`config.mk`:
```
export PLATFORM = ihp-sg13g2
export DESIGN_NAME = vga_text_pixel
export DESIGN_NICKNAME = d
export VERILOG_FILES = /design/src/rtl/vga_text_pixel.sv
export SDC_FILE = /design/constraint.sdc
export NUM_CORES = 1
export LEC_CHECK = 0
export BUFFER_PORTS_ARGS = -buffer_cell sg13g2_buf_2
export CAP_MARGIN = 20
export CELL_PAD_IN_SITES_DETAIL_PLACEMENT = 2
export CELL_PAD_IN_SITES_GLOBAL_PLACEMENT = 2
export CORE_ASPECT_RATIO = 0.7
export CORE_MARGIN = 24
export CORE_UTILIZATION = 29
export DETAILED_ROUTE_END_ITERATION = 10
export GPL_TIMING_DRIVEN = 0
export PLACE_DENSITY_LB_ADDON = 0.1
export SETUP_SLACK_MARGIN = 0.15
export SLEW_MARGIN = 0
export SYNTH_ARGS = -nofsm -noshare
export SYNTH_HDL_FRONTEND = slang
export SYNTH_SLANG_ARGS = --single-unit
```
`constraint.sdc`:
```
create_clock -name clk -period 1.1 [get_ports clk]
set_input_delay 0.22 -clock clk [delete_from_list [all_inputs] [get_ports clk]]
set_output_delay 0.22 -clock clk [all_outputs]
set_load 0.005 [all_outputs]
```
`src/rtl/vga_text_pixel.sv`:
```
// vga_text_pixel: text-mode pixel generator for an 80x30 grid of 8x16 cells
// on a 640x480 raster. It sits behind the VGA timing controller.
//
// Optional feature: define VGA_TEXT_BLINK_EN to build a per-frame blink
// counter. With it, attr bit 7 selects blink and the background is limited
// to 8 colours.
//
// Ports:
//   clk      pixel clock; hx advances on the same edge
//   rst      asynchronous, active-high reset
//   hx, vy   column (0..799) and line (0..524) counters
//   text_a   text/colour RAM address {vy[8:4], hx[9:3]} (combinational)
//   text_d   character code from the text RAM
//   color_d  attribute from the colour RAM: [3:0] fg, [7:4] bg
//   font_a   font ROM address {char, vy[3:0]} (combinational from register)
//   font_d   font row, bit 7 = leftmost pixel
//   rgbi     registered pixel colour {i, r, g, b}
module vga_text_pixel #(
  parameter int unsigned H_VISIBLE  = 640,
  parameter int unsigned V_VISIBLE  = 480,
  parameter int unsigned BLINK_BITS = 5
) (
  input  logic        clk,
  input  logic        rst,
  input  logic [9:0]  hx,
  input  logic [9:0]  vy,
  output logic [11:0] text_a,
  input  logic [7:0]  text_d,
  input  logic [7:0]  color_d,
  output logic [11:0] font_a,
  input  logic [7:0]  font_d,
  output logic [3:0]  rgbi
);

  localparam logic [9:0] L_HVIS = 10'(H_VISIBLE);
  localparam logic [9:0] L_VVIS = 10'(V_VISIBLE);

  logic [7:0] r_char;
  logic [7:0] r_attr;
  logic       r_vis;
  logic [7:0] r_shift;
  logic [7:0] r_attr_s;
  logic       r_vis_s;
  logic [3:0] r_rgbi;

  logic       w_fetch;
  logic       w_load;
  logic [3:0] w_fg;
  logic [3:0] w_bg;

  // Cell phase 3 latches RAM data; phase 7 loads the font row into the shifter.
  assign w_fetch = (hx[2:0] == 3'd3);
  assign w_load  = (hx[2:0] == 3'd7);

  assign text_a = {vy[8:4], hx[9:3]};
  assign font_a = {r_char, vy[3:0]};
  assign rgbi   = r_rgbi;

`ifdef VGA_TEXT_BLINK_EN
  logic [BLINK_BITS-1:0] r_frame;
  logic                  w_hide;

  // Frame counter ticks once per frame at the start of vertical blanking.
  always_ff @(posedge clk or posedge rst) begin
    if (rst) begin
      r_frame <= '0;
    end else if ((hx == 10'd0) && (vy == L_VVIS)) begin
      r_frame <= r_frame + BLINK_BITS'(1);
    end
  end

  // Blinking cells hide the glyph by drawing it in the background colour.
  assign w_bg   = {1'b0, r_attr_s[6:4]};
  assign w_hide = r_attr_s[7] & r_frame[BLINK_BITS-1];
  assign w_fg   = w_hide ? w_bg : r_attr_s[3:0];
`else
  logic [BLINK_BITS-1:0] w_unused_blink;

  assign w_unused_blink = '0;
  assign w_bg           = r_attr_s[7:4];
  assign w_fg           = r_attr_s[3:0];
`endif

  // Fetch and shift pipeline. Pixels leave 8 clocks after their column.
  always_ff @(posedge clk or posedge rst) begin
    if (rst) begin
      r_char   <= 8'h00;
      r_attr   <= 8'h00;
      r_vis    <= 1'b0;
      r_shift  <= 8'h00;
      r_attr_s <= 8'h00;
      r_vis_s  <= 1'b0;
      r_rgbi   <= 4'h0;
    end else begin
      if (w_fetch) begin
        r_char <= text_d;
        r_attr <= color_d;
        r_vis  <= (hx < L_HVIS) && (vy < L_VVIS);
      end
      if (w_load) begin
        r_shift  <= r_vis ? font_d : 8'h00;
        r_attr_s <= r_attr;
        r_vis_s  <= r_vis;
      end else begin
        r_shift <= {r_shift[6:0], 1'b0};
      end
      r_rgbi <= r_vis_s ? (r_shift[7] ? w_fg : w_bg) : 4'h0;
    end
  end

endmodule

```
==> impl_metrics.json, run 1 <==
{
  "fin_nets": 256,
  "dieArea_um2": 22000,
  "r2r-end": "r_shift[1]",
  "antenna_cells": 0,
  "vias": 1101,
  "ios": 74,
  "yosysUniqueCellTypes": 17,
  "synth_area_leader_cell": "dfrbpq_1",
  "wl_per_cell_um": 32.5,
  "fillers": 631,
  "cts_tree": "built",
  "final-hold-violation-count": 0,
  "critPathCaptureType": "flop",
  "avgSynthCellArea_um2": 23.3,
  "drv_fanout": 0,
  "r2r_cells": 4,
  "grt_util_metal3_pct": 7.21,
  "post-route-util_pct": 39.1,
  "cts_buffers": 9,
  "globalRoute.busiestLayer": "Metal2",
  "critPathMaxFanout": 8,
  "netlist_area_um2": 2890,
  "placedCellCount": 198,
  "fin_skew_ns": 0.00234,
  "maxSlewViolCount": 0,
  "cp-startpoint": "hx[2]",
  "grt_pass1_vias": 1359,
  "post-route-period-util_pct": 77.9,
  "area_growth_pct": 27.8,
  "die_width_um": 167,
  "synth.net_count": 170,
  "dp_hpwl_mm": 5.70,
  "grt_util_metal4_pct": 0,
  "drive_gt1_share_pct": 41.4,
  "overflow": 0,
  "drt_iter0_drc": 38,
  "clk_pin_slew_ns": 0.04,
  "seq_area_frac_synth_pct": 64.4,
  "cp_common_cell": "buf_2",
  "postRouteWirelength_mm": 6.82,
  "fmax_mhz": 1170,
  "syn_inst": 124,
  "slowest_stage": "mux2_1",
  "status": "finished clean",
  "setup_viol": 0,
  "critPathRequiredTime_ns": 1.21,
  "gp_congestion": 0.612,
  "ys.flop_type": "dfrbpq_1",
  "antenna_left": 0,
  "root_buffer": "buf_4",
  "first_pass_iters": 3,
  "yosysMostFrequentCell": "dfrbpq_1",
  "yosys-top-cells-count": "dfrbpq_1, mux2_1, buf_1, nand2_1, o21ai_1",
  "core_area_um2": 9450,
  "holdWs_ns": 0.150,
  "antenna_found_initial": 0,
  "cts_resized": 0,
  "holdPathEnd": "r_shift[0]",
  "r2r-start": "r_vis",
  "worst_slew_pin_slew_ns": 0.241,
  "clkLatencyLatePin_ns": 0.22,
  "clockBufferDepth": 2,
  "grt_pass1_wl_mm": 10.4,
  "start_util_pct": 30.6,
  "path_class": "input port to flop",
  "relSlewSlack_pct": 90.4,
  "cts_sinks": 38,
  "drv_cap": 0,
  "grt_max_degree": 9,
  "ys_top_cells_by_area": "dfrbpq_1, mux2_1, mux2_2",
  "hold_path.class": "input port to flop",
  "cp-start-kind": "input port",
  "row_count": 21,
  "die_h_um": 132,
  "rsz0062_at_grt": "false",
  "path_cells": "buf_2 > nand3_1 > buf_2 > buf_4 > buf_1 > mux2_1",
  "final_cells": 210,
  "min_path_cells": 3,
  "critPathMaxStageDelay_ns": 0.20,
  "io_buffers": 64,
  "drc": 0,
  "rrSetupSlack_ns": 0.34,
  "powerDensity_nw_per_um2": 895,
  "viasPerCell": 5.24,
  "nWellTaps": 0,
  "crit_arrival_ns": 0.96,
  "hold_start": "font_d[0]",
  "synth_seq_cells": 38,
  "fin_crit_ns": 0.857,
  "total_power_mw": 3.31,
  "ir_worst_vdd_v": 0.00594,
  "track_usage_pct": 4.41,
  "synth_warnings": 1,
  "grt_util_metal2_pct": 10.8,
  "htree_num_levels": 3,
  "p_leak_nw": 374,
  "synth_top_area_share_pct": 64.4
}
==> cells by family (layout without fill, tap and decap cells) <==
logic type,count (synthesis),count (layout),synth area share [%]
compound gates,8,8,2.51
buf+inv,23,109,6.60
flops,38,38,64.4
mux,30,30,19.3
simple gates,25,25,7.16
==> report_power, final <==
part	switching [mW]	total [mW]	internal, mW
Clock	0.301	0.606	0.305
Sequential	0.0835	2.28	2.20
Combinational	0.146	0.416	0.270
Total	0.530	3.31	2.77
==> worst max path at each step <==
stage	slack [ns]	endpoint
after floorplan	0.26	r_char[0]
after global placement	0.10	r_char[1]
after detailed placement	-0.20	r_attr[7]
after CTS	0.23	r_attr_s[5]
after global routing	0.17	r_shift[2]
final	0.24	r_attr_s[5]
==> cell usage in the layout (no fill, tap or decap) <==
cell | synthesis | routed
and2_1 | 4 | 4
and3_1 | 1 | 1
buf_1 | 17 | 28
buf_2 | 2 | 66
buf_4 | 1 | 10
buf_8 | 1 | 1
dfrbpq_1 | 38 | 38
inv_1 | 2 | 3
inv_2 | 0 | 1
mux2_1 | 23 | 23
mux2_2 | 7 | 7
nand2_1 | 15 | 15
nand2_2 | 1 | 1
nand3_1 | 1 | 1
nand4_1 | 1 | 1
nor2_1 | 1 | 1
nor2_2 | 1 | 1
o21ai_1 | 8 | 8
==> critical path: cells and delay by family <==
family                 cells  cell delay (ns)
buffers and inverters      4             0.50
muxes                      1             0.20
and+or+nand+nor            1             0.04
==> through the flow <==
stage / TNS (ns) / setup WS, ns / cell area (um2)
floorplan: 0 / 0.261 / 2890
detailed placement: -1.59 / -0.202 / 3540
finish: 0 / 0.243 / 3690
global placement: 0 / 0.102 / 3470
global route: 0 / 0.173 / 3690
CTS: 0 / 0.234 / 3690
==> layout make-up <==
type / instances / area [um2] / share of cell area (%)
multi-input combinational: 63 / 836 / 22.7
inverter: 2 / 12.7 / 0.344
clock inverter: 2 / 10.9 / 0.295
timing repair buffer: 75 / 660 / 17.9
sequential: 38 / 1860 / 50.4
buffer: 21 / 180 / 4.86
clock buffer: 9 / 131 / 3.54
==> what timing repair did <==
item / 4_1_cts / 5_1_grt
setup buffers: 1 / 0
setup endpoints to repair: 8 / 0
endpoints found under the hold margin: 0 / 0
hold buffers: 0 / 0
==> layer usage <==
layer   part of all wire, %  routed length [um]
Metal5                    0                   0
Metal4                    0                   0
Metal3                   45                3040
Metal2                   55                3780
==> flip-flops by register name (all words and copies together) (netlist names) <==
name and flops:
rgbi 4, r_shift 8, r_char 8, r_attr 8, r_vis_s 1, r_vis 1, r_attr_s 8
No activity file was read; power rests on OpenSTA's default activity.
==> inputs of run 2 (changes only) <==
--- a/config.mk
+++ b/config.mk
@@ -11,7 +11,7 @@
 export CELL_PAD_IN_SITES_GLOBAL_PLACEMENT = 2
 export CORE_ASPECT_RATIO = 0.7
 export CORE_MARGIN = 24
-export CORE_UTILIZATION = 29
+export CORE_UTILIZATION = 32
 export DETAILED_ROUTE_END_ITERATION = 10
 export GPL_TIMING_DRIVEN = 0
 export PLACE_DENSITY_LB_ADDON = 0.1
==> constraint.sdc (replaced) <==
create_clock -name clk -period 0.8 [get_ports clk]
set_input_delay 0.16 -clock clk [delete_from_list [all_inputs] [get_ports clk]]
set_output_delay 0.16 -clock clk [all_outputs]
set_load 0.005 [all_outputs]
==> run 2 against run 1 <==
Cell count up 6.2%. Die area shrank 6.4%. Clock skew grew 0.0019 ns. Global-route usage up 0.42 points. Critical path depth unchanged. First-iteration DRC count up 66%. Register-to-register slack got worse by 0.14 ns. Cell area rose by 6.2%. Core utilization grew 6.7 points. Largest power group unchanged. Clock power up 39%. Total power is 41% higher.
==> impl_metrics.json, run 2 (synthesis gave the netlist of run 1 again) <==
{
  "drt_iter0_drc": 63,
  "critPathMaxFanout": 8,
  "root_buffer": "buf_4",
  "path_class": "input port to flop",
  "final_cells": 223,
  "viasPerCell": 5.22,
  "p_leak_nw": 308,
  "route.metal4.wl_um": 20,
  "clk_pin_slew_ns": 0.04,
  "clkLatencyLatePin_ns": 0.22,
  "overflow": 0,
  "fin_nets": 269,
  "drive_gt1_share_pct": 45.7,
  "hold_path.class": "input port to flop",
  "gp_congestion": 0.635,
  "die_h_um": 127,
  "hold_buffers": 0,
  "drv_fanout": 0,
  "grt_pass1_vias": 1387,
  "fin_crit_ns": 0.651,
  "ir_worst_vdd_v": 0.0117,
  "crit_arrival_ns": 0.75,
  "drv_cap": 0,
  "drc": 0,
  "cts_sinks": 38,
  "nWellTaps": 0,
  "setup_viol": 0,
  "status": "finished clean",
  "rsz0062_at_grt": "true",
  "cts_tree": "built",
  "row_count": 20,
  "core_area_um2": 8560,
  "htree_num_levels": 3,
  "antenna_left": 0,
  "postRouteWirelength_mm": 7.23,
  "post-route-period-util_pct": 81.3,
  "critPathRequiredTime_ns": 0.90,
  "powerDensity_nw_per_um2": 1190,
  "wl_metal3_mm": 3.16,
  "cp-start-kind": "input port",
  "io_buffers": 64,
  "grt_max_degree": 9,
  "antenna_cells": 0,
  "fmax_mhz": 1540,
  "final-hold-violation-count": 0,
  "wl_per_cell_um": 32.4,
  "die_width_um": 162,
  "antenna_found_initial": 0,
  "wirelength_metal2_mm": 4.05,
  "fin_skew_ns": 0.00421,
  "relSlewSlack_pct": 92.1,
  "post-route-util_pct": 45.8,
  "maxSlewViolCount": 0,
  "placedCellCount": 198,
  "start_util_pct": 33.7,
  "layout_common_cells": "buf_2, dfrbpq_1, buf_1",
  "ios": 74,
  "clockBufferDepth": 2,
  "cts_buffers": 9,
  "track_usage_pct": 4.83,
  "grt_pass1_wl_mm": 10.4,
  "area_growth_pct": 35.8,
  "critPathCaptureType": "flop",
  "dieArea_um2": 20600,
  "vias": 1163,
  "worst_slew_pin_slew_ns": 0.198,
  "dp_hpwl_mm": 5.74,
  "final_common_cell": "buf_2",
  "total_power_mw": 4.67,
  "first_pass_iters": 4
}
run 2: per-layer routing:
layer   up-vias  share of wire [%]  track usage, %
Metal1      634                  -               -
Metal2      522                 56            11.8
Metal3        7                 44            7.97
Metal4        0               0.28               0
Metal5        -                  0               0
run 2: where the power goes:
group	switching (mW)	total, mW	internal [mW]
clock	0.421	0.840	0.419
combinational	0.233	0.681	0.447
sequential	0.122	3.15	3.03
run 2: worst paths after layout:
kind                                to  slack (ns)  depth (start not counted)  startpoint
setup / recovery             r_attr[5]        0.15                          6       hx[0]
hold / removal              r_shift[0]        0.09                          3   font_d[0]
setup reg to reg            r_shift[2]        0.20                          4       r_vis
hold reg to reg             r_shift[1]        0.27                          2  r_shift[0]
max in group asynchronous  r_attr_s[1]        0.19                          5         rst
min in group asynchronous      rgbi[0]        0.36                          3         rst
run 2: critical path, stage by stage:
cell and delay (ns):
buf_2 0.07, nand2_2 0.06, nor2_2 0.11, buf_8 0.11, buf_8 0.08, mux2_1 0.16
run 2: cell type report:
class                   count  area [um2]
plain buffers              21         225
clock buffers               9         131
clock inverters             2        10.9
fillers                   557        4640
inverters                   2        16.3
multi-input cells          63         840
flip-flops and latches     38        1870
repair buffers             88         833
run 2: what timing repair did:
| action | 4_1_cts | 5_1_grt |
|---|---|---|
| setup endpoints to repair | 34 | 52 |
| setup buffers | 8 | 6 |
| gates resized for setup | 16 | 11 |
| pin swaps | 1 | 2 |
run 2: per-stage QoR:
stage / cell area, um2 / hold slack, ns / setup TNS [ns] / setup WS, ns
after floorplan: 2910 / 0.246 / 0 / 0.0214
after global placement: 3490 / 0.256 / -1.82 / -0.146
after detailed placement: 3560 / 0.265 / -9.63 / -0.445
after CTS: 3830 / 0.0777 / 0 / 0.132
after global routing: 3920 / 0.0674 / 0 / 0.0960
final: 3920 / 0.0908 / 0 / 0.149
==> inputs of run 3 (changes only) <==
--- a/config.mk
+++ b/config.mk
@@ -5,13 +5,14 @@
 export SDC_FILE = /design/constraint.sdc
 export NUM_CORES = 1
 export LEC_CHECK = 0
+export ABC_AREA = 1
 export BUFFER_PORTS_ARGS = -buffer_cell sg13g2_buf_2
 export CAP_MARGIN = 20
 export CELL_PAD_IN_SITES_DETAIL_PLACEMENT = 2
 export CELL_PAD_IN_SITES_GLOBAL_PLACEMENT = 2
 export CORE_ASPECT_RATIO = 0.7
 export CORE_MARGIN = 24
-export CORE_UTILIZATION = 32
+export CORE_UTILIZATION = 30
 export DETAILED_ROUTE_END_ITERATION = 10
 export GPL_TIMING_DRIVEN = 0
 export PLACE_DENSITY_LB_ADDON = 0.1
==> run 3 against run 2 <==
Hold slack improved by 0.0048 ns. Sequential cell count unchanged. Sequential power decreased by 6%. Clock skew about the same. Critical endpoint is now font_a[4]. Die area increased by 5.8%. Largest cell class unchanged. Register-to-register slack about the same. Total power decreased by 7.9%.
==> impl_metrics.json, run 3 <==
{
  "status": "finished clean",
  "holdPathEnd": "r_shift[0]",
  "final-hold-violation-count": 0,
  "crit_arrival_ns": 0.49,
  "die_h_um": 131,
  "syn_inst": 178,
  "final_common_cell": "buf_2",
  "layout_common_cells": "buf_2, nand2_1, dfrbpq_1",
  "first_pass_iters": 3,
  "grt_util_metal4_pct": 0,
  "wl_per_cell_um": 26.0,
  "relSlewSlack_pct": 90.9,
  "clkLatencyLatePin_ns": 0.22,
  "track_usage_pct": 4.62,
  "htree_num_levels": 3,
  "gp_congestion": 0.575,
  "yosysUniqueCellTypes": 13,
  "r2r_cells": 4,
  "path_cells": "buf_2",
  "area_growth_pct": 33.6,
  "path_buf_inv": 1,
  "worst_slack_ns": 0.150,
  "slowest_stage": "dfrbpq_2",
  "yosys-top-cells-count": "nand2_1, dfrbpq_1, inv_1, o21ai_1, buf_1",
  "globalRoute.busiestLayer": "Metal2",
  "clockBufferDepth": 2,
  "vias": 1338,
  "nWellTaps": 0,
  "fin_skew_ns": 0.00427,
  "fmax_mhz": 1540,
  "antenna_left": 0,
  "grt_util_metal3_pct": 7.98,
  "postRouteWirelength_mm": 7.21,
  "synth.net_count": 224,
  "final_cells": 277,
  "placedCellCount": 253,
  "crit_family": "flip-flops",
  "core_area_um2": 9370,
  "synth_seq_cells": 38,
  "drc": 0,
  "post-route-period-util_pct": 81.3,
  "synth_area_leader_cell": "dfrbpq_1",
  "overflow": 0,
  "cp-start-kind": "flop",
  "ys.flop_type": "dfrbpq_1",
  "holdWs_ns": 0.0956,
  "fin_crit_ns": 0.650,
  "path_class": "flop to output pin",
  "stdcell_area_um2": 3940,
  "r2r-end": "r_shift[6]",
  "grt_util_metal2_pct": 10.8,
  "critPathRequiredTime_ns": 0.64,
  "drv_fanout": 0,
  "total_power_mw": 4.30,
  "rrSetupSlack_ns": 0.19,
  "critPathCaptureType": "output pin",
  "start_util_pct": 31.4,
  "cts_sinks": 38,
  "grt_max_degree": 9,
  "fillers": 646,
  "drive_gt1_share_pct": 34.7,
  "root_buffer": "buf_4",
  "clk_pin_slew_ns": 0.04,
  "io_buffers": 64,
  "critPathMaxFanout": 2,
  "hold_buffers": 0,
  "dieArea_um2": 21800,
  "row_count": 21,
  "antenna_found_initial": 0,
  "cts_tree": "built",
  "post-route-util_pct": 42.0,
  "cp-startpoint": "r_char[0]",
  "p_leak_nw": 352,
  "critPathMaxStageDelay_ns": 0.19,
  "ir_worst_vdd_v": 0.0172,
  "dp_hpwl_mm": 5.85,
  "fin_nets": 323,
  "setup_viol": 0,
  "drt_iter0_drc": 41,
  "worst_slew_pin_slew_ns": 0.229,
  "avgSynthCellArea_um2": 16.6,
  "ios": 74,
  "setup_tns_ns": 0,
  "synth_warnings": 1,
  "powerDensity_nw_per_um2": 1090,
  "grt_pass1_wl_mm": 11.1,
  "dp_worst_setup_slack_ns": -0.193,
  "r2r-start": "r_vis",
  "die_width_um": 166,
  "seq_area_frac_synth_pct": 63.2,
  "cts_buffers": 9,
  "rsz0062_at_grt": "true",
  "min_path_cells": 2,
  "placed_area_um2": 3610,
  "yosysMostFrequentCell": "nand2_1",
  "hold_path.class": "input port to flop",
  "netlist_area_um2": 2950,
  "synth_top_area_share_pct": 63.2,
  "ys_top_cells_by_area": "dfrbpq_1, nand2_1, o21ai_1",
  "antenna_cells": 0,
  "hold_start": "font_d[0]",
  "grt_pass1_vias": 1544,
  "viasPerCell": 4.83,
  "maxSlewViolCount": 0,
  "drv_cap": 0
}
-- run 3: cell type report --
class	instances	area, um2	share of cell area, %
plain buffers	23	207	5.25
repair buffers	88	829	21.1
multi-input cells	93	755	19.2
clock buffers	9	131	3.32
clock inverters	2	10.9	0.276
inverters	24	138	3.50
flip-flops and latches	38	1870	47.4
-- run 3: cells by family after synthesis --
| family | share of synthesized area [%] |
|---|---|
| buffers and inverters | 11.3 |
| AO/OA/AOI/OAI | 9.85 |
| AND/OR/NAND/NOR | 15.6 |
| flip-flops | 63.2 |
-- run 3: repair_timing --
action	in CTS	in global routing
pin swaps	1	0
gates resized for setup	10	9
setup buffers	9	4
setup endpoints to repair	46	39
-- run 3: report_power, final --
| part | internal, mW | total (mW) | switching [mW] |
|---|---|---|---|
| clock network | 0.419 | 0.849 | 0.429 |
| logic | 0.259 | 0.488 | 0.228 |
| registers | 2.89 | 2.97 | 0.0770 |
| total | 3.57 | 4.30 | 0.734 |
-- run 3: per-layer routing --
metal	part of all wire, %	routed length (um)
Metal2	51	3710
Metal3	49	3500
Metal4	0	0
Metal5	0	0
-- run 3: worst max path at each step --
stage                        to  depth (start not counted)
floorplan            r_shift[3]                          5
global placement     r_shift[2]                          6
detailed placement  r_attr_s[5]                          4
CTS                   font_a[4]                          1
global route          font_a[5]                          1
finish                font_a[4]                          1
